### src/rtl/tail_sequencer_pkg.sv
// Shared types and lamp constants for the tail-light sequencer.
package tail_pkg;

  typedef enum logic [1:0] {
    IDLE   = 2'd0,
    LEFT   = 2'd1,
    RIGHT  = 2'd2,
    HAZARD = 2'd3
  } mode_t;

  localparam int unsigned LC = 0;
  localparam int unsigned LB = 1;
  localparam int unsigned LA = 2;
  localparam int unsigned RA = 3;
  localparam int unsigned RB = 4;
  localparam int unsigned RC = 5;

  // Indexed by phase; left side lights from LA outward, right side from RA outward.
  localparam logic [3:0][2:0] SEQ_L = {3'b111, 3'b110, 3'b100, 3'b000};
  localparam logic [3:0][2:0] SEQ_R = {3'b111, 3'b011, 3'b001, 3'b000};

  localparam logic [5:0] ALL_ON   = 6'b111111;
  localparam logic [5:0] ALL_OFF  = 6'b000000;
  localparam logic [2:0] SIDE_ON  = 3'b111;
  localparam logic [2:0] SIDE_OFF = 3'b000;

  function automatic logic [2:0] brake_side(input logic brake_on);
    return brake_on ? SIDE_ON : SIDE_OFF;
  endfunction

endpackage

### src/rtl/tail_sequencer_step_prescaler.sv
// Step-rate prescaler: one-cycle step pulse every STEP_CYCLES clocks, restartable by clear.
module step_prescaler #(
  parameter int STEP_CYCLES = 12_500_000
) (
  input  logic clk,
  input  logic reset,
  input  logic clear,
  output logic step
);

  localparam int CW = (STEP_CYCLES > 2) ? $clog2(STEP_CYCLES) : 1;
  localparam logic [CW-1:0] LAST = CW'(STEP_CYCLES - 1);

  logic [CW-1:0] count_q;
  logic [CW-1:0] count_d;
  logic          at_last_s;

  assign at_last_s = (count_q == LAST);
  assign step      = at_last_s && !clear;

  // Next count: restart on clear, wrap after the last count.
  always_comb begin
    count_d = count_q;
    if (clear) begin
      count_d = '0;
    end else if (at_last_s) begin
      count_d = '0;
    end else begin
      count_d = count_q + CW'(1);
    end
  end

  // Count register.
  always_ff @(posedge clk) begin
    if (reset) begin
      count_q <= '0;
    end else begin
      count_q <= count_d;
    end
  end

endmodule

### src/rtl/tail_sequencer.sv
// Tail-light pattern generator: sequential turn, hazard flash, brake overlay.
// Optional macro TAIL_DUAL_HAZARD_EN: left+right together requests hazard flashing.
module tail_sequencer
  import tail_pkg::*;
#(
  parameter int STEP_CYCLES = 12_500_000
) (
  input  logic       clk,
  input  logic       reset,
  input  logic       left,
  input  logic       right,
  input  logic       hazard,
  input  logic       brake,
  output logic [5:0] patterns
);

  mode_t       req_s;
  mode_t       mode_q;
  mode_t       mode_d;
  logic [1:0]  phase_q;
  logic [1:0]  phase_d;
  logic [5:0]  patterns_q;
  logic [5:0]  patterns_d;
  logic        mode_chg_s;
  logic        step_s;

  step_prescaler #(.STEP_CYCLES(STEP_CYCLES)) u_prescaler (
    .clk   (clk),
    .reset (reset),
    .clear (mode_chg_s),
    .step  (step_s)
  );

  // Requested mode by priority.
  always_comb begin
    req_s = IDLE;
    if (hazard) begin
      req_s = HAZARD;
    end else if (left && right) begin
`ifdef TAIL_DUAL_HAZARD_EN
      req_s = HAZARD;
`else
      req_s = IDLE;
`endif
    end else if (left) begin
      req_s = LEFT;
    end else if (right) begin
      req_s = RIGHT;
    end else begin
      req_s = IDLE;
    end
  end

  assign mode_chg_s = (req_s != mode_q);

  // Mode/phase next state; a mode change always restarts at phase 0.
  always_comb begin
    mode_d  = mode_q;
    phase_d = phase_q;
    if (mode_chg_s) begin
      mode_d  = req_s;
      phase_d = 2'd0;
    end else if (step_s) begin
      case (mode_q)
        LEFT, RIGHT: phase_d = phase_q + 2'd1;
        HAZARD:      phase_d = {1'b0, ~phase_q[0]};
        default:     phase_d = phase_q;
      endcase
    end else begin
      phase_d = phase_q;
    end
  end

  // Lamp word from current mode, phase and brake.
  always_comb begin
    patterns_d = ALL_OFF;
    case (mode_q)
      IDLE: begin
        patterns_d = brake ? ALL_ON : ALL_OFF;
      end
      LEFT: begin
        patterns_d[LA:LC] = SEQ_L[phase_q];
        patterns_d[RC:RA] = brake_side(brake);
      end
      RIGHT: begin
        patterns_d[RC:RA] = SEQ_R[phase_q];
        patterns_d[LA:LC] = brake_side(brake);
      end
      HAZARD: begin
        patterns_d = phase_q[0] ? ALL_OFF : ALL_ON;
      end
      default: begin
        patterns_d = ALL_OFF;
      end
    endcase
  end

  // State and output registers.
  always_ff @(posedge clk) begin
    if (reset) begin
      mode_q     <= IDLE;
      phase_q    <= 2'd0;
      patterns_q <= ALL_OFF;
    end else begin
      mode_q     <= mode_d;
      phase_q    <= phase_d;
      patterns_q <= patterns_d;
    end
  end

  assign patterns = patterns_q;

endmodule

### config.mk
export PLATFORM = asap7
export DESIGN_NAME = tail_sequencer
export DESIGN_NICKNAME = d
export VERILOG_FILES = /design/src/rtl/tail_sequencer_pkg.sv /design/src/rtl/tail_sequencer_step_prescaler.sv /design/src/rtl/tail_sequencer.sv
export SDC_FILE = /design/constraint.sdc
export NUM_CORES = 1
export LEC_CHECK = 0
export BUFFER_PORTS_ARGS = -buffer_cell BUFx2_ASAP7_75t_R
export CORE_ASPECT_RATIO = 1.4
export CORE_MARGIN = 1.2
export CORE_UTILIZATION = 35
export CORNER = BC
export CTS_CLUSTER_SIZE = 25
export DETAILED_ROUTE_END_ITERATION = 7
export SLEW_MARGIN = 20
export SYNTH_ARGS = -nofsm -noshare
export SYNTH_HDL_FRONTEND = slang
export SYNTH_HIERARCHICAL = 1
export SYNTH_MINIMUM_KEEP_SIZE = 0
export SYNTH_SLANG_ARGS = --single-unit
### constraint.sdc
# times in ps, capacitances in fF
create_clock -name clk -period 560 [get_ports clk]
set_clock_uncertainty 5 [all_clocks]
set_input_delay 168 -clock clk [delete_from_list [all_inputs] [get_ports clk]]
set_output_delay 168 -clock clk [all_outputs]
set_load 2 [all_outputs]
=== Word level (Yosys, flattened, before mapping) ===
Cells that the tools add are included.

* Register bits after elaboration: 34
* Input bits: 6
* Output and inout bits: 6

* Add/subtract/negate cells: 2
* Magnitude comparators: 1
* Eq/ne operators: 5
* Muxes and demuxes: 13
* Bitwise gates (word level): 1
* Reduce and logical (&&, ||, !) cells: 9

{| class="wikitable"
|+ Operator list
! kind !! count
|-
| $add A24 B1 Y24 const B || 1
|-
| $eq A24 B24 Y1 const B || 1
|-
| $pmux W6 S4 || 1
|-
| $bmux W3 S2 || 2
|-
| $mux W6 || 2
|-
| $mux W3 || 3
|-
| $mux W2 || 4
|-
| $eq A2 B2 Y1 const B || 2
|-
| $pmux W2 S2 || 1
|-
| $reduce_or A2 Y1 || 2
|-
| $lt A2 B3 Y1 const B || 1
|-
| $reduce_or A3 Y1 || 1
|-
| $add A2 B1 Y2 const B || 1
|-
| $eq A2 B1 Y1 const B || 1
|-
| $logic_and A1 B1 Y1 || 2
|-
| $logic_not A2 Y1 || 1
|-
| $ne A2 B2 Y1 || 1
|-
| $reduce_and A2 Y1 || 1
|-
| $reduce_bool A2 Y1 || 1
|-
| $logic_not A1 Y1 || 1
|-
| $not A1 Y1 || 1
|}

=== Longest topological paths before layout ===
Gate-level depths: netlist (run 1).

* Depth after elaboration: 8
* Gate-level depth with buffers: 11
* Gate-level depth less buffers: 10

=== Modules after synthesis ===
Netlist (run 1), hierarchy kept.

{| class="wikitable"
|+ By module, submodules not included
! module !! instances !! cells an instance !! area an instance (um2) !! seq. area each (um2)
|-
| step_prescaler || 1 || 109 || 15.163 || 6.998
|-
| tail_sequencer || 1 || 68 || 8.267 || 2.916
|}

=== Worst setup path after synthesis (run 1) ===
No wires, ideal clock.

* Path type: input to register
* Start point: input port right
* End point: register phase_q[0]
* Arrival time: 324.3 ps
* Slack: 220.6 ps
* Stages: 10
* Buffers on the path: 0
* Path through: INVx1 > OR4x1 > AOI21x1 > NOR2x1 > INVx1 > AND3x1 > INVx1 > OR2x2 > XOR2x1 > OA211x2

* Word-level cells in the longest chain between the ends: 8
* Elaborated cells on any way between the ends: 10

{| class="wikitable"
|+ Ends and longest elaborated chain
! element !! line !! RTL
|-
| from (decl) || tail_sequencer.sv:11 || <nowiki>input logic right,</nowiki>
|-
| $mux W2 || tail_sequencer.sv:47 || <nowiki>end else if (right) begin</nowiki>
|-
| $mux W2 || tail_sequencer.sv:45 || <nowiki>end else if (left) begin</nowiki>
|-
| $mux W2 (*) || tail_sequencer.sv:39 || <nowiki>end else if (left && right) begin</nowiki>
|-
| $mux W2 (*) || tail_sequencer.sv:37 || <nowiki>if (hazard) begin</nowiki>
|-
| $ne A2 B2 Y1 (*) || tail_sequencer.sv:54 || <nowiki>assign mode_chg_s = (req_s != mode_q);</nowiki>
|-
| named net mode_chg_s || tail_sequencer.sv:24 || <nowiki>logic mode_chg_s;</nowiki>
|-
| $logic_not A1 Y1 (*) || tail_sequencer_step_prescaler.sv:19 || <nowiki>assign step = at_last_s && !clear;</nowiki>
|-
| $logic_and A1 B1 Y1 (*) || tail_sequencer_step_prescaler.sv:19 ||
|-
| named net step_s || tail_sequencer.sv:25 || <nowiki>logic step_s;</nowiki>
|-
| $reduce_and A2 Y1 (no source line) (*) || - ||
|-
| to (signal assigned) || tail_sequencer.sv:106 || <nowiki>phase_q <= phase_d;</nowiki>
|-
| to (decl) || tail_sequencer.sv:20 || <nowiki>logic [1:0] phase_q;</nowiki>
|}

Mark *: on every way through the listed nets, which the timed path passes. The rest lies on a longest branch.
A chain may end at the register's enable or synchronous reset.

=== Worst setup path after layout (run 1) ===
* Start point: input port left
* End point: register u_prescaler.count_q[19]

* Word-level cells in the longest chain between the ends: 5
* Elaborated cells on any way between the ends: 6

{| class="wikitable"
|+ Ends and longest elaborated chain
! element !! line !! RTL
|-
| from (decl) || tail_sequencer.sv:10 || <nowiki>input logic left,</nowiki>
|-
| $mux W2 / $logic_and A1 B1 Y1 (equally long branches) || tail_sequencer.sv:45, tail_sequencer.sv:39 ||
|-
| $mux W2 (*) || tail_sequencer.sv:39 ||
|-
| $mux W2 (*) || tail_sequencer.sv:37 ||
|-
| $ne A2 B2 Y1 (*) || tail_sequencer.sv:54 ||
|-
| named net mode_chg_s || tail_sequencer.sv:24 ||
|-
| $reduce_or A3 Y1 (no source line) (*) || - ||
|-
| to (signal assigned) || tail_sequencer_step_prescaler.sv:38 || <nowiki>count_q <= count_d;</nowiki>
|-
| to (decl) || tail_sequencer_step_prescaler.sv:14 || <nowiki>logic [CW-1:0] count_q;</nowiki>
|}

Marked as above.

==> key figures, run 1 <==
Logic synthesis
  – Instance count of the mapped netlist: 177
  – Sequential fraction of the synthesis area: 42.3%
  – Total nets after synthesis: 183
  – Synth unique cells: 32
  – Average instance area after synthesis: 0.132 µm²
  – Combined area of all synthesized cells: 23.4 µm²
  – Flip-flop and latch count after synthesis: 34
  – Number of warning messages in the yosys log: 33
  – Post-synthesis async set-or-reset flop share: 0%
  – Fraction of synthesized cell area taken by the top area cell type: 42.3%
  – Most area-hungry cell type in the Yosys netlist: DFFHQNx1_ASAP7_75t_R
  – Primary FF master, synth: DFFHQNx1_ASAP7_75t_R
  – Largest cells by area after synthesis: DFFHQNx1_ASAP7_75t_R 42%, AND3x1_ASAP7_75t_R 6.3%, AND2x2_ASAP7_75t_R 5.2%, NAND2x1_ASAP7_75t_R 4.9%, OA211x2_ASAP7_75t_R 4.0%

Die
  – Width of the die: 9.31 µm
  – I/O pin count: 12
  – Area of the core: 64.8 µm²
  – Area enclosed by the die boundary: 113 µm²
  – Initial core utilization: 36.2%
  – Die height: 12.1 µm
  – Number of standard-cell rows in the floorplan: 35

Layout
  – Count of nets after finishing: 195
  – Most frequent cells in the layout: 34 x DFFHQNx1_ASAP7_75t_R, 17 x INVx1_ASAP7_75t_R, 17 x AND3x1_ASAP7_75t_R, 17 x BUFx2_ASAP7_75t_R, 14 x AND2x2_ASAP7_75t_R
  – Share of cells above drive strength 1: 32.1%
  – Synth-to-Final Area Change: 12.8%
  – Share of the core filled with cells in the final layout: 40.8%
  – Antenna diode instance count: 0
  – Most common cell after layout, fill and taps aside: DFFHQNx1_ASAP7_75t_R

Setup path
  – Master of the slowest instance on the critical path: OA211x2_ASAP7_75t_R
  – Kind of capture point of the worst setup path: register
  – Critical Path RT: 590 ps
  – Critical path cell sequence: BUFx2 -> XNOR2x1 -> AND2x2 -> OA211x2 -> NOR2x1 -> AOI211x1 -> OA211x2
  – CP Class: in2reg
  – Critical path buffer and inverter count: 1
  – Cell type group with the largest total delay on the critical path: compound AO/OA/AOI/OAI gates
  – CP startpoint kind: primary input
  – Delay of the slowest cell on the worst path: 70 ps
  – Critical path fanouts, max: 24
  – Worst endpoint data arrival time: 372 ps
  – Most used cell, CP: OA211x2_ASAP7_75t_R

CTS
  – Depth of the CTS H-tree: 2
  – Clock sink total: 34
  – Clock-pin slew on the worst setup and hold paths: 21 ps
  – Clock root buffer master: BUFx2_ASAP7_75t_R
  – Count of hold-fix buffers inserted at cts: 0
  – Clock tree from TritonCTS: done
  – Post CTS Setup Buffer Count: 0
  – Number of buffers inserted during clock tree synthesis: 5
  – Longest Clk Path Bufs: 2
  – Insertion delay of the later-clocked pin in the worst-skew pair: 38 ps
  – Post-cts repair resize count: 0

GRT
  – Global-route wire length before repair: 590 µm
  – Largest net degree at the start of global routing: 25
  – Vias in the first global route: 1417
  – Global-route usage over all layers: 4.01%
  – Grt total ovfl: 0

STA
  – Hold Fails Final Rpt: 0
  – Worst-margin pin slew: 177 ps
  – Hold_ws: 40.5 ps
  – Slew Limit Headroom: 44.8%
  – TNS Setup: 0 ps
  – Final setup violation count: 0
  – Final cycle utilization of the critical path: 61.1%
  – RSZ-0062 raised after global routing: no
  – Timing-limited maximum frequency: 2.92 GHz
  – Shortest period the worst path allows: 342 ps
  – Max Transition Viols Final: 0

Status
  – Status: completed

Power and ir drop
  – P per Cell Area: 6430 mW/mm²
  – Peak supply drop: 0.00120 V
  – Static Leakage: 15.2 nW

Detailed routing
  – Vias after detailed routing: 1444
  – Routed WL: 341 µm
  – Per-cell routed wire length: 1.31 µm
  – Antenna Nets Post-Route: 0
  – Length of the first detailed-routing pass in iterations: 2
  – M3 wire len: 178 µm
  – Routed M2 length: 140 µm
  – Vias/cell: 5.55
  – Count of routing violations after the opening detailed-route iteration: 33
  – Detailed-routed wire length on M4: 11 µm
  – Number of remaining DRC errors: 0

Worst hold path
  – Hold Crit Class: reg2reg

Job
  – Reported max-cap violation count: 0

Placed design
  – Final weighted congestion in routability-driven placement: 0.490
  – Port buffer count: 11
  – Placed wire-length estimate after detailed placement: 253 µm
-- synthesized netlist by cell type, types with 2 or more instances --
cell type             instances
BUFx3_ASAP7_75t_R             3
NAND3x1_ASAP7_75t_R           2
OR3x1_ASAP7_75t_R             9
INVx1_ASAP7_75t_R            17
OAI21x1_ASAP7_75t_R           5
AO21x1_ASAP7_75t_R            9
BUFx6f_ASAP7_75t_R            2
NAND2x1_ASAP7_75t_R          13
AND2x2_ASAP7_75t_R           14
AND3x1_ASAP7_75t_R           17
DFFHQNx1_ASAP7_75t_R         34
OR2x2_ASAP7_75t_R             7
AND4x1_ASAP7_75t_R            2
XOR2x2_ASAP7_75t_R            4
OR4x1_ASAP7_75t_R             9
OA211x2_ASAP7_75t_R           8
OA21x2_ASAP7_75t_R            3
NOR2x1_ASAP7_75t_R            5
-- layer usage --
metal | global-route usage, % | vias to the layer above | share of wire, %
M5 | 1.97 | 0 | 3.5
M7 | 0 | - | 0
M1 | - | 625 | -
M3 | 8.44 | 35 | 52
M2 | 7.90 | 773 | 41
M4 | 1.19 | 11 | 3.2
M6 | 0 | 0 | 0
-- state kept, by name, indices dropped and copies added (netlist names) --
name / count
mode_q: 2
patterns: 6
phase_q: 2
u_prescaler/count_q: 24
-- path summary, 6_finish.rpt --
check                                                         from                            endpoint  slack [ps]  depth (start not counted)
worst max register to register   u_prescaler/count_q[0]$_SDFF_PP0_  u_prescaler/count_q[19]$_SDFF_PP0_         253                          5
worst min-delay path            u_prescaler/count_q[21]$_SDFF_PP0_  u_prescaler/count_q[21]$_SDFF_PP0_          40                          2
worst min register to register  u_prescaler/count_q[21]$_SDFF_PP0_  u_prescaler/count_q[21]$_SDFF_PP0_          40                          2
worst max-delay path                                          left  u_prescaler/count_q[19]$_SDFF_PP0_         218                          7
-- report_power, final --
| group | switching (mW) | total [mW] | internal [mW] |
|---|---|---|---|
| logic | 0.00659 | 0.0140 | 0.00737 |
| clock network | 0.0310 | 0.0616 | 0.0305 |
| registers | 0.00189 | 0.0945 | 0.0926 |
-- tightest hold or removal path, stage by stage (launching register included) --
cell                  delay (ps)
DFFHQNx1_ASAP7_75t_R          41
OAI21x1_ASAP7_75t_R            6
AND3x1_ASAP7_75t_R            12
-- cells by family after synthesis --
| family | after synthesis | synth area share (%) |
|---|---|---|
| fa+ha+maj | 1 | 0.560 |
| simple gates | 83 | 33.0 |
| compound gates | 28 | 13.0 |
| buf+inv | 24 | 6.16 |
| flops | 34 | 42.3 |
| xor+xnor | 7 | 4.92 |
-- stage by stage --
stage                     setup slack, ps  cells  power (mW)  area, µm²
final                                 218    260       0.170       26.4
after global routing                  208    260       0.175       26.4
after CTS                             219    260       0.171       26.4
after detailed placement              171    252       0.112       25.6
after global placement                172    252       0.112       25.6
after floorplan                       221    177       0.110       23.4
-- layout make-up --
| class | count | area (µm²) |
|---|---|---|
| fillers | 345 | 38.4 |
| multi-input cells | 119 | 12.1 |
| flip-flops and latches | 34 | 9.91 |
| well taps | 70 | 2.04 |
| inverters | 18 | 0.816 |
| repair buffers | 11 | 0.802 |
| clock buffers | 8 | 0.787 |
(Power assumes the default switching activity.)
==> run 2, diff against run 1 <==
clock period = 290 ps   (was 560 ps; I/O delays follow)
==> run 2 against run 1 <==
  * Worst setup slack lost 170 ps
  * Register-to-register slack lost 210 ps
  * Flip-flop and latch count is the same
  * Utilization grew 0.16 points
  * Sequential power grew 93%
  * Total power grew 88%
  * Global-route usage shrank 0.068 points
  * Clock-buffer cell count is the same
  * Critical endpoint is now phase_q[0]$_SDFFE_PP0P_
==> key figures, run 2 (synthesis results as in run 1) <==
Status
  – Status: completed

Setup path
  – Most used cell, CP: INVx1_ASAP7_75t_R
  – Critical path buffer and inverter count: 2 (+1)
  – Master of the slowest instance on the critical path: DFFHQNx1_ASAP7_75t_R
  – Cell type group with the largest total delay on the critical path: simple AND/OR/NAND/NOR gates
  – CP Class: reg2reg
  – Delay of the slowest cell on the worst path: 51 ps (-18 ps)
  – Worst endpoint data arrival time: 276 ps (-96 ps)
  – Critical path fanouts, max: 6 (-75%)
  – Critical Path RT: 323 ps (-267 ps)
  – Kind of capture point of the worst setup path: register
  – CP startpoint kind: register
  – Critical path cell sequence: OR5x2 -> OR4x1 -> INVx1 -> AND3x1 -> INVx1 -> OR2x2 -> XOR2x1 -> OA211x2

CTS
  – Post-cts repair resize count: 0 (unchanged)
  – Clock tree from TritonCTS: done
  – Longest Clk Path Bufs: 2 (unchanged)
  – Post CTS Setup Buffer Count: 0 (unchanged)
  – Count of hold-fix buffers inserted at cts: 0 (unchanged)
  – Depth of the CTS H-tree: 2 (unchanged)
  – Clock-pin slew on the worst setup and hold paths: 23 ps (+2 ps)
  – Clock root buffer master: BUFx2_ASAP7_75t_R
  – Clock sink total: 34 (unchanged)
  – Insertion delay of the later-clocked pin in the worst-skew pair: 38 ps (about the same)
  – Number of buffers inserted during clock tree synthesis: 5 (unchanged)

Detailed routing
  – Antenna Nets Post-Route: 0 (unchanged)
  – Routed WL: 343 µm (+0.59%)
  – Vias/cell: 5.48 (-1.4%)
  – Detailed-routed wire length on M4: 10 µm (-9.1%)
  – Routed M2 length: 146 µm (+4.3%)
  – M3 wire len: 175 µm (-1.7%)
  – Vias after detailed routing: 1435 (-0.62%)
  – Count of routing violations after the opening detailed-route iteration: 20 (-39%)
  – Length of the first detailed-routing pass in iterations: 2 (unchanged)
  – Number of remaining DRC errors: 0 (unchanged)
  – Per-cell routed wire length: 1.31 µm (-0.18%)

STA
  – Hold_ws: 40.8 ps (+0.330 ps)
  – TNS Setup: 0 ps (unchanged)
  – Timing-limited maximum frequency: 4.12 GHz
  – Shortest period the worst path allows: 243 ps
  – Post-route worst setup slack: 47.3 ps (-171 ps)
  – Worst-margin pin slew: 65.2 ps (-111 ps)
  – Max Transition Viols Final: 0 (unchanged)
  – Hold Fails Final Rpt: 0 (unchanged)
  – Final cycle utilization of the critical path: 83.7%
  – Final setup violation count: 0 (unchanged)
  – Slew Limit Headroom: 79.6% (+35 points)
  – RSZ-0062 raised after global routing: no

Layout
  – Fill cell total of the finished layout: 336 (-2.6%)
  – Count of nets after finishing: 197 (+1.0%)
  – Antenna diode instance count: 0 (unchanged)
  – Most frequent cells in the layout: 34 x DFFHQNx1_ASAP7_75t_R, 17 x INVx1_ASAP7_75t_R, 17 x AND3x1_ASAP7_75t_R
  – Max FFs per register: 24 (unchanged)
  – Share of cells above drive strength 1: 32.8% (+0.71 points)
  – Post-route insts no fill: 262 (+0.77%)
  – Most common cell after layout, fill and taps aside: DFFHQNx1_ASAP7_75t_R
  – Share of the core filled with cells in the final layout: 40.9% (+0.16 points)
  – Register ranked first by flip-flop count: u_prescaler/count_q
  – Synth-to-Final Area Change: 13.3%

Die
  – I/O pin count: 12 (unchanged)
  – Die height: 12.1 µm (unchanged)
  – Width of the die: 9.31 µm (unchanged)
  – Number of standard-cell rows in the floorplan: 35 (unchanged)
  – Area enclosed by the die boundary: 113 µm² (unchanged)
  – Area of the core: 64.8 µm² (unchanged)
  – Initial core utilization: 36.2% (unchanged)

Placed design
  – Placed wire-length estimate after detailed placement: 245 µm (-3.3%)
  – Final weighted congestion in routability-driven placement: 0.502 (+2.4%)
  – Dpl ws: 4.37 ps (-167 ps)
  – Port buffer count: 11 (unchanged)
  – DP Cell Count: 254 (+0.79%)

Power and ir drop
  – Peak supply drop: 0.00256 V (+110%)
  – P per Cell Area: 12000 mW/mm² (+87%)
  – Static Leakage: 15.3 nW (+0.48%)

GRT
  – Vias in the first global route: 1431 (+0.99%)
  – Largest net degree at the start of global routing: 25 (unchanged)
  – Grt total ovfl: 0 (unchanged)
  – Global-route usage over all layers: 3.94% (-0.068 points)
  – Global-route wire length before repair: 584 µm (-1.0%)

Job
  – Reported max-cap violation count: 0 (unchanged)

Worst hold path
  – Hold Crit Class: reg2reg
-- run 2: area by class of cell --
type,instances,area (µm²),share of cell area [%]
tap,70,2.04,7.69
clock buffer,8,0.714,2.69
multi-input combinational,119,12.1,45.5
timing repair buffer,13,0.977,3.68
sequential,34,9.91,37.4
inverter,18,0.816,3.08
-- run 2: path summary, 6_finish.rpt --
check | from | end | slack, ps | cells past startpoint
min | u_prescaler/count_q[21]$_SDFF_PP0_ | u_prescaler/count_q[21]$_SDFF_PP0_ | 41 | 2
min reg2reg | u_prescaler/count_q[21]$_SDFF_PP0_ | u_prescaler/count_q[21]$_SDFF_PP0_ | 41 | 2
max | u_prescaler/count_q[0]$_SDFF_PP0_ | phase_q[0]$_SDFFE_PP0P_ | 47 | 8
max reg2reg | u_prescaler/count_q[0]$_SDFF_PP0_ | phase_q[0]$_SDFFE_PP0P_ | 47 | 8
-- run 2: worst register-to-register path: stages (launching register included) --
cell	delay [ps]
DFFHQNx1_ASAP7_75t_R	51
OR5x2_ASAP7_75t_R	47
OR4x1_ASAP7_75t_R	34
INVx1_ASAP7_75t_R	12
AND3x1_ASAP7_75t_R	23
INVx1_ASAP7_75t_R	9
OR2x2_ASAP7_75t_R	18
XOR2x1_ASAP7_75t_R	17
OA211x2_ASAP7_75t_R	27
-- run 2: per-layer routing --
metal	share of wire, %	track usage [%]
M5	2.9	1.53
M4	2.9	1.40
M2	43	7.74
M7	0	0
M3	51	8.44
M6	0	0
-- run 2: metrics by stage --
step	power [mW]	cell area [µm²]
final	0.319	26.5
after global routing	0.328	26.5
after CTS	0.321	26.5
after detailed placement	0.218	25.8
after global placement	0.218	25.8
after floorplan	0.212	23.4
-- run 2: power breakdown --
part	switching (mW)	internal [mW]	total (mW)
clock network	0.0610	0.0480	0.109
logic	0.0138	0.0149	0.0287
registers	0.00277	0.179	0.182
==> run 3, diff against run 2 <==
clock period = 220 ps   (was 290 ps; I/O delays follow)
==> run 3 against run 2 <==
  * Register-to-register slack worse by 47 ps
  * Largest power group unchanged
  * Highest routed layer unchanged
  * Cell count is 12% higher
  * Total power is 25% higher
  * Critical path type unchanged
  * Hold slack worse by 7.1 ps
  * Clock-buffer cell count is 1 lower
  * Global-route usage is 0.33 points higher
  * Fmax is 10% higher
  * Flip-flop and latch count stayed put
  * Non-clock buffer count is 32 higher
  * First-iteration DRC count is 140% higher
==> key figures, run 3 (synthesis results as in run 1) <==
GRT
  – Vias in the first global route: 1549 (+8.2%)
  – Global-route usage over all layers: 4.27% (+0.33 points)
  – Largest net degree at the start of global routing: 10 (-60%)
  – Grt total ovfl: 0 (unchanged)
  – Global-route wire length before repair: 629 µm (+7.7%)

Job
  – Reported max-cap violation count: 0 (unchanged)

STA
  – Worst-margin pin slew: 66.8 ps (+1.61 ps)
  – Hold_ws: 33.7 ps (-7.06 ps)
  – Timing-limited maximum frequency: 4.55 GHz (+10%)
  – Slew Limit Headroom: 79.1% (-0.50 points)
  – Max Transition Viols Final: 0 (unchanged)
  – Final setup violation count: 0 (unchanged)
  – Shortest period the worst path allows: 220 ps (-22.8 ps)
  – Final cycle utilization of the critical path: 99.9% (+16 points)
  – Hold Fails Final Rpt: 0 (unchanged)
  – RSZ-0062 raised after global routing: yes
  – Post-route worst setup slack: 0.119 ps (-47.2 ps)

Layout
  – Max FFs per register: 24 (unchanged)
  – Synth-to-Final Area Change: 24.4%
  – Register ranked first by flip-flop count: u_prescaler/count_q
  – Share of the core filled with cells in the final layout: 45.0% (+4.0 points)
  – Fill cell total of the finished layout: 367 (+9.2%)
  – Count of nets after finishing: 229 (+16%)
  – Most frequent cells in the layout: 34 x DFFHQNx1_ASAP7_75t_R, 34 x BUFx3_ASAP7_75t_R, 18 x BUFx2_ASAP7_75t_R
  – Antenna diode instance count: 0 (unchanged)
  – Share of cells above drive strength 1: 42.6% (+9.8 points)
  – Post-route standard cell area excluding fillers: 29.1 µm² (+9.8%)

Setup path
  – Critical path cell sequence: OR5x2 -> OR4x1 -> INVx1 -> AND3x1 -> INVx1 -> OR3x1 -> AOI22x1 -> OA211x2
  – Master of the slowest instance on the critical path: OR5x2_ASAP7_75t_R
  – CP startpoint kind: register
  – Critical Path RT: 245 ps (-78 ps)
  – Most used cell, CP: INVx1_ASAP7_75t_R
  – Worst endpoint data arrival time: 245 ps (-31 ps)
  – CP Class: reg2reg
  – Delay of the slowest cell on the worst path: 42 ps (-9 ps)
  – Kind of capture point of the worst setup path: register
  – Critical path fanouts, max: 2 (-4)

Detailed routing
  – Routed WL: 363 µm (+5.8%)
  – Number of remaining DRC errors: 0 (unchanged)
  – Length of the first detailed-routing pass in iterations: 2 (unchanged)
  – Vias/cell: 5.46 (-0.30%)
  – Antenna Nets Post-Route: 0 (unchanged)
  – Vias after detailed routing: 1600 (+11%)
  – Per-cell routed wire length: 1.24 µm (-5.4%)
  – Count of routing violations after the opening detailed-route iteration: 47 (+140%)

CTS
  – Clock root buffer master: BUFx2_ASAP7_75t_R
  – Clock sink total: 34 (unchanged)
  – Longest Clk Path Bufs: 2 (unchanged)
  – Number of buffers inserted during clock tree synthesis: 5 (unchanged)
  – Insertion delay of the later-clocked pin in the worst-skew pair: 37 ps (about the same)
  – Count of hold-fix buffers inserted at cts: 0 (unchanged)
  – Clock-pin slew on the worst setup and hold paths: 21 ps (-2 ps)
  – Clock tree from TritonCTS: done
  – Depth of the CTS H-tree: 2 (unchanged)

Die
  – Area of the core: 64.8 µm² (unchanged)
  – I/O pin count: 12 (unchanged)
  – Initial core utilization: 36.2% (unchanged)
  – Die height: 12.1 µm (unchanged)
  – Width of the die: 9.31 µm (unchanged)
  – Number of standard-cell rows in the floorplan: 35 (unchanged)
  – Area enclosed by the die boundary: 113 µm² (unchanged)

Power and ir drop
  – Static Leakage: 19.5 nW (+28%)
  – Total power draw: 0.399 mW (+25%)
  – Peak supply drop: 0.00239 V (-6.6%)
  – P per Cell Area: 13700 mW/mm² (+14%)

Placed design
  – Area after DPL: 28.3 µm² (+9.5%)
  – Final weighted congestion in routability-driven placement: 0.510 (+1.5%)
  – Dpl ws: -40.2 ps (-44.6 ps)
  – Placed wire-length estimate after detailed placement: 282 µm (+15%)
  – Port buffer count: 11 (unchanged)

Worst hold path
  – Hold Crit Class: in2reg

Status
  – Status: completed
-- run 3: final cells by class --
type	instances	area, µm²	area share [%]
Tap cell	70	2.04	7.00
Sequential cell	34	9.91	34.0
Timing Repair Buffer	45	3.78	13.0
Clock buffer	7	0.510	1.75
Inverter	18	0.831	2.85
Multi-Input combinational cell	119	12.1	41.4
-- run 3: path summary, 6_finish.rpt --
| kind | slack (ps) | depth (start not counted) | to | from |
|---|---|---|---|---|
| worst min register to register | 40 | 2 | u_prescaler/count_q[21]$_SDFF_PP0_ | u_prescaler/count_q[21]$_SDFF_PP0_ |
| worst max register to register | 0.1 | 8 | phase_q[1]$_SDFFE_PP0P_ | u_prescaler/count_q[4]$_SDFF_PP0_ |
| worst max-delay path | 0.1 | 8 | phase_q[1]$_SDFFE_PP0P_ | u_prescaler/count_q[4]$_SDFF_PP0_ |
| worst min-delay path | 34 | 2 | mode_q[1]$_SDFFE_PP0P_ | reset |
-- run 3: repair_timing --
action / 4_1_cts / 5_1_grt
resized for setup: 0 / 0
setup endpoints to repair: 4 / 4
pin swaps: 3 / 3
setup buffers: 3 / 1
-- run 3: worst max-delay path, delay by kind of cell, from the launching register on --
family | cells | cell delay (ps)
and+or+nand+nor | 4 | 116
DFF | 1 | 41
AOI/OAI and AO/OA | 2 | 32
buffers and inverters | 2 | 19
-- run 3: stage by stage --
stage          TNS, ps  cells
2_1_floorplan    -29.3    177
3_3_place_gp      -563    282
3_5_place_dp      -576    282
4_1_cts         -0.352    292
5_1_grt          -7.61    293
6_report             0    293
-- run 3: per-layer routing --
layer  vias up  routed length [µm]  GRT usage [%]
M1         692                   -              -
M2         859                 145           8.41
M3          36                 196           9.31
M4          13                  12           1.26
M5           0                  10           1.67
M6           0                   0              0
M7           -                   0              0
-- run 3: report_power, final --
part / switching, mW / internal, mW
clock: 0.0749 / 0.0423
sequential: 0.00213 / 0.236
combinational: 0.0206 / 0.0235
